## config.mk

```make
export PLATFORM = asap7
export DESIGN_NAME = rst_seq_flat
export DESIGN_NICKNAME = d
export VERILOG_FILES = /design/src/rtl/rst_seq_pkg.sv /design/src/rtl/rst_seq_if.sv /design/src/rtl/rst_seq_timer.sv /design/src/rtl/rst_seq.sv /design/src/flat_wrapper.sv
export SDC_FILE = /design/constraint.sdc
export NUM_CORES = 1
export LEC_CHECK = 0
export BUFFER_PORTS_ARGS = -buffer_cell BUFx2_ASAP7_75t_R
export CAP_MARGIN = 0
export CORE_MARGIN = 1.2
export CORE_UTILIZATION = 59
export CORNER = TC
export DETAILED_ROUTE_END_ITERATION = 16
export PLACE_DENSITY = 0.79
export SLEW_MARGIN = 30
export SYNTH_ARGS = -nofsm -noshare
export SYNTH_HDL_FRONTEND = slang
export SYNTH_HIERARCHICAL = 1
export SYNTH_MINIMUM_KEEP_SIZE = 0
export SYNTH_SLANG_ARGS = --single-unit
```

## constraint.sdc

```tcl
# times in ps, capacitances in fF
create_clock -name clk -period 1085 [get_ports clk]
set_input_delay 54.25 -clock clk [delete_from_list [all_inputs] [get_ports clk]]
set_output_delay 54.25 -clock clk [all_outputs]
set_load 5 [all_outputs]
```

## src/rtl/rst_seq_pkg.sv

```systemverilog
// Shared types and constants for the staged reset sequencer.
package rst_seq_pkg;
  localparam int FS_W       = 4;
  localparam int MAX_STAGES = 16;

  typedef enum logic [2:0] {
    S_IDLE     = 3'd0,
    S_DELAY    = 3'd1,
    S_WAIT_ACK = 3'd2,
    S_RUN      = 3'd3,
    S_FAULT    = 3'd4
  } state_e;
endpackage

```

## src/rtl/rst_seq_if.sv

```systemverilog
// Control/status bundle between the reset sequencer and its environment.
interface rst_seq_if #(
  parameter int NUM_STAGES = 4
);
  import rst_seq_pkg::*;

  logic                  pwr_ok;
  logic                  soft_rst_req;
  logic [NUM_STAGES-1:0] stage_ack;
  logic [NUM_STAGES-1:0] stage_rst_n;
  logic                  all_ready;
  logic                  fault;
  logic [FS_W-1:0]       fault_stage;

  modport master (
    input  pwr_ok, soft_rst_req, stage_ack,
    output stage_rst_n, all_ready, fault, fault_stage
  );

  modport slave (
    output pwr_ok, soft_rst_req, stage_ack,
    input  stage_rst_n, all_ready, fault, fault_stage
  );
endinterface

```

## src/rtl/rst_seq_timer.sv

```systemverilog
// Shared delay/timeout counter; hit_o is registered and equals (count == term_i).
module seq_timer #(
  parameter int CNT_W = 32
) (
  input  logic             clk,
  input  logic             rst_n,
  input  logic             clr_i,
  input  logic [CNT_W-1:0] term_i,
  output logic             hit_o
);
  logic [CNT_W-1:0] cnt_q, cnt_d;
  logic             hit_q, hit_d;

  // Saturate rather than wrap so a stale count can never re-hit.
  always_comb begin
    cnt_d = cnt_q;
    if (clr_i)             cnt_d = '0;
    else if (cnt_q != '1)  cnt_d = cnt_q + 1'b1;
    hit_d = (cnt_d == term_i);
  end

  always_ff @(posedge clk or negedge rst_n) begin
    if (!rst_n) begin
      cnt_q <= '0;
      hit_q <= 1'b0;
    end else begin
      cnt_q <= cnt_d;
      hit_q <= hit_d;
    end
  end

  assign hit_o = hit_q;
endmodule

```

## src/rtl/rst_seq.sv

```systemverilog
// Staged reset sequencer: releases NUM_STAGES reset domains in order,
// waiting a fixed delay before each release and an ack after it.
module rst_seq
  import rst_seq_pkg::*;
#(
  parameter int NUM_STAGES  = 4,
  parameter int STAGE_DELAY = 1000,
  parameter int ACK_TIMEOUT = 100000,
  parameter int CNT_W       = 32
) (
  input  logic     clk,
  input  logic     rst_n,
  rst_seq_if.master bus
);
  localparam logic [FS_W-1:0]  IDX_LAST  = FS_W'(NUM_STAGES - 1);
  localparam logic [CNT_W-1:0] TERM_DLY  = CNT_W'(STAGE_DELAY);
  localparam logic [CNT_W-1:0] TERM_TOUT = CNT_W'(ACK_TIMEOUT - 1);

  state_e                state_q, state_d;
  logic [FS_W-1:0]       idx_q, idx_d;
  logic [NUM_STAGES-1:0] srst_q, srst_d;
  logic                  rdy_q, rdy_d;
  logic                  flt_q, flt_d;
  logic [FS_W-1:0]       fs_q, fs_d;

  logic                  hit;
  logic                  tmr_clr;
  logic [CNT_W-1:0]      tmr_term;
  logic                  ack_cur;
  logic                  any_drop;
  logic [FS_W-1:0]       low_drop;

  // Ack of the stage currently being waited on, and lowest lost ack in RUN.
  always_comb begin
    ack_cur  = 1'b0;
    low_drop = '0;
    for (int i = 0; i < NUM_STAGES; i++)
      if (idx_q == FS_W'(i)) ack_cur = bus.stage_ack[i];
    for (int j = NUM_STAGES - 1; j >= 0; j--)
      if (!bus.stage_ack[j]) low_drop = FS_W'(j);
    any_drop = ~&bus.stage_ack;
  end

  always_ff @(posedge clk or negedge rst_n) begin
    if (!rst_n) begin
      state_q <= S_IDLE;
      idx_q   <= '0;
      srst_q  <= '0;
      rdy_q   <= 1'b0;
      flt_q   <= 1'b0;
      fs_q    <= '0;
    end else begin
      state_q <= state_d;
      idx_q   <= idx_d;
      srst_q  <= srst_d;
      rdy_q   <= rdy_d;
      flt_q   <= flt_d;
      fs_q    <= fs_d;
    end
  end

  always_comb begin
    state_d = state_q;
    if (!bus.pwr_ok)
      state_d = S_IDLE;
    else if (bus.soft_rst_req && state_q != S_IDLE)
      state_d = S_IDLE;
    else begin
      unique case (state_q)
        S_IDLE:     state_d = S_DELAY;
        S_DELAY:    if (hit) state_d = S_WAIT_ACK;
        S_WAIT_ACK: begin
          if (ack_cur)  state_d = (idx_q == IDX_LAST) ? S_RUN : S_DELAY;
          else if (hit) state_d = S_FAULT;
        end
        S_RUN:      if (any_drop) state_d = S_FAULT;
        S_FAULT:    state_d = S_FAULT;
        default:    state_d = S_IDLE;
      endcase
    end
  end

  // Every state entry restarts the shared counter against the new state's terminal.
  assign tmr_clr  = (state_d != state_q);
  assign tmr_term = (state_d == S_DELAY) ? TERM_DLY : TERM_TOUT;

  always_comb begin
    idx_d  = idx_q;
    srst_d = srst_q;
    fs_d   = fs_q;
    flt_d  = (state_d == S_FAULT);
    rdy_d  = (state_q == S_RUN) && (state_d == S_RUN);
    if (state_d == S_IDLE) begin
      idx_d  = '0;
      srst_d = '0;
    end else begin
      if (state_q == S_WAIT_ACK && state_d == S_DELAY)
        idx_d = idx_q + 1'b1;
      if (state_q == S_DELAY && state_d == S_WAIT_ACK)
        for (int i = 0; i < NUM_STAGES; i++)
          if (idx_q == FS_W'(i)) srst_d[i] = 1'b1;
      if (state_q == S_WAIT_ACK && state_d == S_FAULT) fs_d = idx_q;
      if (state_q == S_RUN && state_d == S_FAULT)      fs_d = low_drop;
    end
  end

  seq_timer #(.CNT_W(CNT_W)) u_timer (
    .clk    (clk),
    .rst_n  (rst_n),
    .clr_i  (tmr_clr),
    .term_i (tmr_term),
    .hit_o  (hit)
  );

  assign bus.stage_rst_n = srst_q;
  assign bus.all_ready   = rdy_q;
  assign bus.fault       = flt_q;
  assign bus.fault_stage = fs_q;
endmodule

```

## src/flat_wrapper.sv

```systemverilog
// flat-port wrapper written by rule: the top's interface ports become plain ports
module rst_seq_flat import rst_seq_pkg::*;
#(
  parameter int NUM_STAGES  = 4,
  parameter int STAGE_DELAY = 1000,
  parameter int ACK_TIMEOUT = 100000,
  parameter int CNT_W       = 32
)
  (clk, rst_n, bus_pwr_ok, bus_soft_rst_req, bus_stage_ack, bus_stage_rst_n, bus_all_ready, bus_fault, bus_fault_stage);
  rst_seq_if #(.NUM_STAGES(NUM_STAGES)) bus_i ();
  input  logic clk;
  input  logic rst_n;
  input wire logic [$bits(bus_i.pwr_ok)-1:0] bus_pwr_ok;
  input wire logic [$bits(bus_i.soft_rst_req)-1:0] bus_soft_rst_req;
  input wire logic [$bits(bus_i.stage_ack)-1:0] bus_stage_ack;
  output wire logic [$bits(bus_i.stage_rst_n)-1:0] bus_stage_rst_n;
  output wire logic [$bits(bus_i.all_ready)-1:0] bus_all_ready;
  output wire logic [$bits(bus_i.fault)-1:0] bus_fault;
  output wire logic [$bits(bus_i.fault_stage)-1:0] bus_fault_stage;
  assign bus_i.pwr_ok = bus_pwr_ok;
  assign bus_i.soft_rst_req = bus_soft_rst_req;
  assign bus_i.stage_ack = bus_stage_ack;
  assign bus_stage_rst_n = bus_i.stage_rst_n;
  assign bus_all_ready = bus_i.all_ready;
  assign bus_fault = bus_i.fault;
  assign bus_fault_stage = bus_i.fault_stage;
  rst_seq #(.NUM_STAGES(NUM_STAGES), .STAGE_DELAY(STAGE_DELAY), .ACK_TIMEOUT(ACK_TIMEOUT), .CNT_W(CNT_W)) u_core (.clk(clk), .rst_n(rst_n), .bus(bus_i));
endmodule
```

==> flow_summary.ini, run 1 <==
[run_status]
outcome = completed

[global_routing]
grt_pass1_vias = 3382
grt_first_pass_wirelength_um = 1570
overflow = 0
grt_max_degree = 50
track_usage = 0.0853

[drt]
wl_m3_um = 460
wl_m2_um = 375
drc = 0
route.m4.wl_um = 95
antenna_left = 0
wl_um = 947
routed.top_layer = M5
vias = 3769
wl_per_cell_um = 1.70
drt_iter0_markers = 90
viasPerCell = 6.77
firstDrtPassIters = 4

[layout]
finalNonFillerCells = 557
n_fill_cell = 489
finish.instance_area_um2 = 59.8
areaGrowthSynthToFinish_pct = 12.0
final_layout_size_suffix_gt1_frac = 0.282
diodes = 0
num-nets-final = 496

[critical_path]
r2r_end = u_core/u_timer/hit_o$_DFF_PN0_
cp-start-kind = register
reg2reg_slack_ps = 435
cp.required_ps = 1130
criticalPathCategory = reg2reg
r2r_cells = 15
end_kind = register
crit_fanout = 48
reg2reg_from = u_core/idx_q[0]$_DFFE_PN0P_
arrival_ps = 695

[timing]
rsz0062_at_grt = false
worst_pin_slew_ps = 172
setup_viol = 0
relSlewSlack = 0.462
drv_slew = 0
fin_skew_ps = 7.67
final_hold_viol_count = 0
worst_slack_ps = 435
fmaxAchievable_mhz = 1540
finalCritPeriodShare = 0.599
final.setup.tns_ps = 0
min_period_ps = 650

[clocking]
holdBufCountCts = 0
clock_path_buffers = 2
h-tree-depth = 2
cts-root-buf = BUFx2
path_clk_slew_ps = 48
cts_tree = done
clk_latency_ps = 59
cts.sink_count = 49
cts-buffers-inserted = 5
cts_resized = 0
postCtsSetupBuffers = 0

[floorplan]
die_h_um = 11.9
initial_core_util = 0.615
placementRows = 34
core_um2 = 86.8
die-area_um2 = 142
die_w_um = 11.9
ioPinCount = 18

[yosys]
ys_ff_latch = 49
yosysUniqueCellTypes = 45
syn_inst = 388
avgSynthCellArea_um2 = 0.138
synth_top_flop_cell = DFFASRHQNx1
netlist_area_um2 = 53.4
seq_area_frac_synth = 0.348
yosys_warnings = 34
async_flop_share = 1.00

[placed_design]
place_congestion = 0.560
hpwl_um = 722
portBuffers = 17
dp.cells = 546
place_ws_ps = 446
placed_cell_area_um2 = 58.7

[worst_hold_path]
worstHoldPathType = in2async

[power]
power.density_nw_per_um2 = 1300
p_total_uw = 77.5
p_leak_nw = 43.0
max-vdd-ir-drop_mv = 0.601

[run]
max_cap_violations = 0
[per-stage QoR]
step / utilization / hold slack, ps
6_report: 0.689 / 10.1
2_1_floorplan: - / 33.1
5_1_grt: 0.689 / 9.56
4_1_cts: 0.684 / 10.9
3_3_place_gp: 0.676 / 56.9
3_5_place_dp: 0.676 / 57.3
[how the worst max path moves through the flow]
stage                                 from  cells after the start  slack [ps]                        endpoint
3_3_place_gp   u_core/idx_q[0]$_DFFE_PN0P_                     15         457  u_core/u_timer/hit_o$_DFF_PN0_
2_1_floorplan  u_core/idx_q[0]$_DFFE_PN0P_                     15         524  u_core/u_timer/hit_o$_DFF_PN0_
4_1_cts        u_core/idx_q[0]$_DFFE_PN0P_                     15         442  u_core/u_timer/hit_o$_DFF_PN0_
5_1_grt        u_core/idx_q[0]$_DFFE_PN0P_                     15         414  u_core/u_timer/hit_o$_DFF_PN0_
6_report       u_core/idx_q[0]$_DFFE_PN0P_                     15         435  u_core/u_timer/hit_o$_DFF_PN0_
3_5_place_dp   u_core/idx_q[0]$_DFFE_PN0P_                     15         446  u_core/u_timer/hit_o$_DFF_PN0_
[registers in the layout, indices dropped and copies added, names as in the netlist]
name,count
u_core/u_timer/hit_o,1
u_core/state_q,2
u_core/bus.fault_stage,4
u_core/bus.all_ready,1
u_core/u_timer/cnt_q,32
u_core/bus.fault,1
u_core/idx_q,4
u_core/bus.stage_rst_n,4
[synthesized netlist by cell type, types with 3 or more instances]
library cell	number	area [um^2]
DFFASRHQNx1	49	18.6
INVx1	41	1.79
OR3x1	28	2.45
AOI21x1	26	3.03
OA21x2	26	2.65
XNOR2x2	23	3.69
OR4x1	19	1.94
OAI21x1	18	2.10
NOR2x1	16	1.40
AND3x1	15	1.31
AO21x1	12	1.05
OR2x2	12	1.05
AND2x2	11	0.962
BUFx2	10	0.729
OA211x2	9	1.05
AND4x1	7	0.714
NAND2x1	7	0.612
OR5x1	7	0.816
XOR2x2	6	0.962
BUFx6f	5	0.729
NOR3x1	4	0.642
OA31x2	4	0.875
AND5x1	3	0.350
[placed cells by master, fill, tap and decap left out, types with 3 or more instances in the layout]
| cell | n |
|---|---|
| AND2x2 | 11 |
| AND3x1 | 15 |
| AND4x1 | 7 |
| AND5x1 | 3 |
| AO21x1 | 12 |
| AOI21x1 | 26 |
| BUFx2 | 23 |
| DFFASRHQNx1 | 49 |
| INVx1 | 41 |
| INVx4 | 4 |
| NAND2x1 | 7 |
| NOR2x1 | 16 |
| NOR3x1 | 4 |
| OA211x2 | 9 |
| OA21x2 | 26 |
| OA31x2 | 4 |
| OAI21x1 | 18 |
| OR2x2 | 12 |
| OR3x1 | 28 |
| OR4x1 | 19 |
| OR5x1 | 7 |
| TIEHIx1 | 57 |
| TIELOx1 | 36 |
| XNOR2x2 | 23 |
| XOR2x2 | 6 |
[layout make-up]
class | count | area (um^2) | share of cell area
Sequential cell | 49 | 18.6 | 0.311
Multi-Input combinational cell | 271 | 30.5 | 0.510
Clock buffer | 5 | 0.365 | 0.00610
Tap cell | 68 | 1.98 | 0.0332
Timing Repair Buffer | 22 | 1.90 | 0.0317
Clock inverter | 3 | 0.262 | 0.00439
Inverter | 46 | 2.14 | 0.0359
Tie cell | 93 | 4.07 | 0.0680
[metal layers]
metal  track usage  up-vias
M1               -     1468
M2           0.216     2090
M3           0.167      195
M4          0.0176       16
M5          0.0134        0
M6               0        0
M7               0        -
[report_power, final]
part | internal, mW | total [mW] | switching [mW] | leakage (nW)
logic | 0.00791 | 0.0202 | 0.0123 | 35.3
clock network | 0.00615 | 0.0247 | 0.0186 | 0.648
registers | 0.0310 | 0.0325 | 0.00149 | 7.07
[worst max-delay path, stage by stage, from the launching register on]
cell and delay (ps):
DFFASRHQNx1 97, INVx4 22, AND3x1 29, OA31x2 32
OA21x2 22, OA21x2 33, XNOR2x2 40, OAI21x1 8
BUFx3 75, INVx1 84, OAI21x1 24, OAI22x1 17
XNOR2x2 36, OA211x2 26, AND5x1 40, AND4x2 35
[kinds of logic after synthesis]
| kind of cell | share of synthesized area |
|---|---|
| other cells | 0.00246 |
| buf+inv | 0.0784 |
| compound gates | 0.225 |
| simple gates | 0.253 |
| flops | 0.348 |
| fa+ha+maj | 0.00246 |
| xor+xnor | 0.0904 |
Power figures use the tool's default switching activity.
==> run 2: changes to the inputs <==
clock period = 640 ps   (was 1085 ps; I/O delays follow)
==> run 2 against run 1 <==
Effect of this change:
- sequential power up 69%
- critical path depth unchanged
- setup slack got worse by 360 ps
- flip-flop and latch count is the same
- sequential share of layout area down 0.54 points
- clock power increased by 79%
- count of clock-buffer cells in the layout unchanged
- critical endpoint unchanged
==> flow_summary.ini, run 2 (synthesized netlist as in run 1, its figures left out) <==
[layout]
largest_reg_flops = 32
mostFrequentLayoutCell = TIEHIx1
n_fill_cell = 464
fin_util = 0.701
diodes = 0
num-nets-final = 504
final_layout_size_suffix_gt1_frac = 0.294
layout_common_cells = 57 x TIEHIx1, 49 x DFFASRHQNx1, 41 x INVx1
finalNonFillerCells = 565
areaGrowthSynthToFinish_pct = 14.0
regMostFlops = u_core/u_timer/cnt_q

[placed_design]
dp.cells = 550
place_congestion = 0.554
hpwl_um = 767
portBuffers = 17

[floorplan]
initial_core_util = 0.615
die_h_um = 11.9
ioPinCount = 18
die_w_um = 11.9
placementRows = 34
die-area_um2 = 142
core_um2 = 86.8

[clocking]
path_clk_slew_ps = 51
cts_tree = done
clock_path_buffers = 2
h-tree-depth = 2
postCtsSetupBuffers = 0
clk_latency_ps = 60
cts-buffers-inserted = 5
cts-root-buf = BUFx2
cts.sink_count = 49

[timing]
drv_slew = 0
fin_skew_ps = 7.39
final.setup.tns_ps = 0
rsz0062_at_grt = false
finalCritPeriodShare = 0.878
setup_viol = 0
fmaxAchievable_mhz = 1780
worst_pin_slew_ps = 111
relSlewSlack = 0.654
final_hold_viol_count = 0
min_period_ps = 562

[critical_path]
cp.required_ps = 682
reg2reg_slack_ps = 78
criticalPathCategory = reg2reg
cp-start-kind = register
end_kind = register
arrival_ps = 604
r2r_end = u_core/u_timer/hit_o$_DFF_PN0_
endpoint = u_core/u_timer/hit_o$_DFF_PN0_
reg2reg_from = u_core/idx_q[0]$_DFFE_PN0P_
crit_start = u_core/idx_q[0]$_DFFE_PN0P_
r2r_cells = 15
crit_fanout = 24

[global_routing]
grt_use_m3 = 0.174
track_usage = 0.0882
grt_max_degree = 50
busiest_layer = M2
grt_util_m4 = 0.0178
overflow = 0
grt_first_pass_wirelength_um = 1620
grtUsagem2 = 0.222
grt_pass1_vias = 3364

[drt]
viasPerCell = 6.74
antenna_left = 0
wl_per_cell_um = 1.76
firstDrtPassIters = 4
drc = 0
wl_um = 994
vias = 3806
drt_iter0_markers = 66

[worst_hold_path]
worstHoldPathType = in2reg

[run_status]
outcome = completed

[power]
p_leak_nw = 44.4
max-vdd-ir-drop_mv = 1.04
power.density_nw_per_um2 = 2220

[run]
max_cap_violations = 0
==> run 2: changes by cell type in the layout (fill, tap and decap cells not counted), sizes merged <==
cell,previous run,this run
BUF,27,35
CKINVDC,0,1
INV,49,48
==> run 2: worst min path at each step <==
stage                                     startpoint                                     to  slack, ps  cells past startpoint
5_1_grt                                        rst_n     u_core/u_timer/cnt_q[31]$_DFF_PN0_          7                      4
2_1_floorplan                                  rst_n         u_core/bus.all_ready$_DFF_PN0_         11                      0
6_report                            bus_soft_rst_req         u_core/bus.all_ready$_DFF_PN0_          8                      4
4_1_cts                             bus_soft_rst_req         u_core/bus.all_ready$_DFF_PN0_          7                      4
3_5_place_dp   u_core/bus.fault_stage[2]$_DFFE_PN0P_  u_core/bus.fault_stage[2]$_DFFE_PN0P_         57                      1
3_3_place_gp   u_core/bus.fault_stage[2]$_DFFE_PN0P_  u_core/bus.fault_stage[2]$_DFFE_PN0P_         57                      1
==> run 2: worst max-delay path, stage by stage (launching register included) <==
cell and delay [ps]:
DFFASRHQNx1 99, INVx4 21, AND3x1 29, OA31x2 32
OA21x2 23, OA21x2 34, XNOR2x2 41, OAI21x1 28
BUFx6f 49, NOR2x1 19, OAI21x1 10, OA211x2 33
XOR2x2 24, AND3x1 23, AND5x1 38, AND4x2 35
==> run 2: stage by stage <==
step / instance area, um^2 / setup WS, ps / hold slack [ps] / power, mW
floorplan: 57.3 / 78.8 / 10.8 / 0.0861
global placement: 59.1 / 99.7 / 56.9 / 0.0910
detailed placement: 59.1 / 91.8 / 57.1 / 0.0912
CTS: 60.1 / 82.0 / 6.65 / 0.134
global route: 60.8 / 59.5 / 6.60 / 0.140
finish: 60.8 / 78.4 / 8.38 / 0.135
==> run 2: power breakdown <==
part	total, mW	internal, mW	leakage, nW	switching (mW)
Sequential	0.0550	0.0526	7.07	0.00236
Combinational	0.0360	0.0146	36.6	0.0213
Clock	0.0442	0.0112	0.713	0.0330
==> run 2: cell type report <==
cell class              instances  area, um^2  area share
repair buffers                 30        2.71      0.0446
multi-input cells             271        30.5       0.501
tie cells                      93        4.07      0.0669
clock buffers                   5       0.365     0.00599
well taps                      68        1.98      0.0326
clock inverters                 3       0.510     0.00839
flip-flops and latches         49        18.6       0.305
inverters                      46        2.14      0.0352
==> run 2: routing by layer <==
metal | routed length (um) | vias up
M6 | 0 | 0
M2 | 381 | 2083
M5 | 17 | 0
M3 | 486 | 225
M7 | 0 | -
M4 | 109 | 15
M1 | - | 1483
==> run 2: repair_timing <==
action                                 in CTS  in global routing
hold buffers                                2                  3
resized for setup                           0                  0
endpoints found under the hold margin       1                 28
==> run 3: changes to the inputs <==
CORE_UTILIZATION = 60   (was 59)
PLACE_DENSITY = default   (was 0.79)
PLACE_DENSITY_LB_ADDON = 0.08   (was default)
==> run 3 against run 2 <==
Effect of this change:
- core utilization up 0.66 points
- flip-flop and latch count unchanged
- largest power group unchanged
- clock skew rose by 0.33 ps
- highest routed layer unchanged
- wire length increased by 2.8%
==> flow_summary.ini, run 3 (synthesized netlist as in run 1, its figures left out) <==
[clocking]
cts.sink_count = 49
cts_resized = 0
cts_tree = done
postCtsSetupBuffers = 0
cts-root-buf = BUFx2
cts-buffers-inserted = 5
path_clk_slew_ps = 53
h-tree-depth = 2
clk_latency_ps = 62
holdBufCountCts = 2
clock_path_buffers = 2

[timing]
finalCritPeriodShare = 0.899
worst_slack_ps = 64.7
rsz0062_at_grt = false
worst_pin_slew_ps = 143
fmaxAchievable_mhz = 1740
drv_slew = 0
relSlewSlack = 0.553
final.setup.tns_ps = 0
final_hold_viol_count = 0
fin_skew_ps = 7.71
hold_ws_ps = 7.75
min_period_ps = 575
setup_viol = 0

[critical_path]
r2r_cells = 15
reg2reg_slack_ps = 65
criticalPathCategory = reg2reg
r2r_end = u_core/u_timer/hit_o$_DFF_PN0_
reg2reg_from = u_core/idx_q[0]$_DFFE_PN0P_
cp_slowest_stage_delay_ps = 99
slowest_stage = DFFASRHQNx1
arrival_ps = 621
crit_fanout = 25
cp-start-kind = register
cp.required_ps = 686
end_kind = register
path_cells = INVx4, AND3x1, OA31x2, OA21x2, OA21x2, XNOR2x2, OAI21x1, BUFx6f, NOR2x1, OAI21x1, OA211x2, XOR2x2, AND3x1, AND5x1, AND4x2

[floorplan]
placementRows = 34
initial_core_util = 0.622
ioPinCount = 18
core_um2 = 85.8
die_w_um = 11.8
die_h_um = 11.8
die-area_um2 = 140

[drt]
wl_m3_um = 511
antenna_left = 0
wl_per_cell_um = 1.81
vias = 3825
firstDrtPassIters = 4
drt_iter0_markers = 89
drc = 0
route.m4.wl_um = 93
wl_um = 1020
viasPerCell = 6.77
wl_m2_um = 395

[placed_design]
hpwl_um = 788
place_congestion = 0.559
placed_cell_area_um2 = 59.1
portBuffers = 17
place_ws_ps = 77.5

[layout]
areaGrowthSynthToFinish_pct = 13.7
multiInputGateArea_um2 = 30.5
n_fill_cell = 469
regArea_um2 = 18.6
regMostFlops = u_core/u_timer/cnt_q
largest_reg_flops = 32
mostFrequentLayoutCell = TIEHIx1
finish.instance_area_um2 = 60.7
num-nets-final = 504
layout_common_cells = 57 x TIEHIx1, 49 x DFFASRHQNx1, 41 x INVx1
final_layout_size_suffix_gt1_frac = 0.294
diodes = 0

[power]
p_int_uw = 78.5
p_total_uw = 137
seqPwrFrac = 0.403
comb_power_share = 0.265
p_leak_nw = 44.6
power.net_switching_uw = 58.2
power.density_nw_per_um2 = 2250
netSwitchingFraction = 0.426
max-vdd-ir-drop_mv = 1.02
clkPwrFrac = 0.332

[global_routing]
grt_pass1_vias = 3496
track_usage = 0.0924
overflow = 0
grt_max_degree = 50
grt_first_pass_wirelength_um = 1680

[worst_hold_path]
whs_endpoint = u_core/bus.all_ready$_DFF_PN0_
hp-start = bus_soft_rst_req
worst_hold_path.num_cells = 4
worstHoldPathType = in2reg

[run_status]
outcome = completed

[run]
max_cap_violations = 0
-- run 3: metal layers --
metal  global-route usage  vias up  part of all wire
M1                      -     1483                 -
M2                  0.227     2099              0.39
M3                  0.190      221              0.50
M4                 0.0148       22             0.091
M5                 0.0167        0             0.022
M6                      0        0                 0
M7                      0        -                 0
-- run 3: critical path: cells and delay by family, from the launching register on --
family / cells / cell delay, ps
AND/OR/NAND/NOR: 5 / 146
flip-flops: 1 / 99
AO/OA/AOI/OAI: 6 / 167
XOR/XNOR: 2 / 65
buffers and inverters: 2 / 72
-- run 3: through the flow --
stage,std cells,utilization
floorplan,478,-
global placement,550,0.690
detailed placement,550,0.690
CTS,560,0.699
global route,565,0.708
finish,565,0.708
-- run 3: how the worst max path moves through the flow --
| stage | from | end | cells past startpoint |
|---|---|---|---|
| 6_report | u_core/idx_q[0]$_DFFE_PN0P_ | u_core/u_timer/hit_o$_DFF_PN0_ | 15 |
| 3_5_place_dp | u_core/idx_q[0]$_DFFE_PN0P_ | u_core/u_timer/hit_o$_DFF_PN0_ | 15 |
| 4_1_cts | u_core/idx_q[0]$_DFFE_PN0P_ | u_core/u_timer/hit_o$_DFF_PN0_ | 15 |
| 2_1_floorplan | u_core/idx_q[0]$_DFFE_PN0P_ | u_core/u_timer/hit_o$_DFF_PN0_ | 15 |
| 5_1_grt | u_core/idx_q[0]$_DFFE_PN0P_ | u_core/u_timer/hit_o$_DFF_PN0_ | 15 |
| 3_3_place_gp | u_core/idx_q[0]$_DFFE_PN0P_ | u_core/u_timer/hit_o$_DFF_PN0_ | 15 |
-- run 3: final cells by class --
| type | instances | share of cell area |
|---|---|---|
| Clock buffer | 5 | 0.00600 |
| Clock inverter | 3 | 0.00528 |
| Inverter | 46 | 0.0353 |
| Multi-Input combinational cell | 271 | 0.502 |
| Sequential cell | 49 | 0.306 |
| Tap cell | 68 | 0.0327 |
| Tie cell | 93 | 0.0670 |
| Timing Repair Buffer | 30 | 0.0456 |
-- run 3: power groups by stage --
stage | logic (mW) | clock network (mW) | registers (mW)
2_1_floorplan | 0.0292 | 0 | 0.0568
3_3_place_gp | 0.0342 | 0 | 0.0571
3_5_place_dp | 0.0344 | 0 | 0.0572
4_1_cts | 0.0345 | 0.0449 | 0.0550
5_1_grt | 0.0382 | 0.0478 | 0.0552
6_report | 0.0362 | 0.0454 | 0.0551
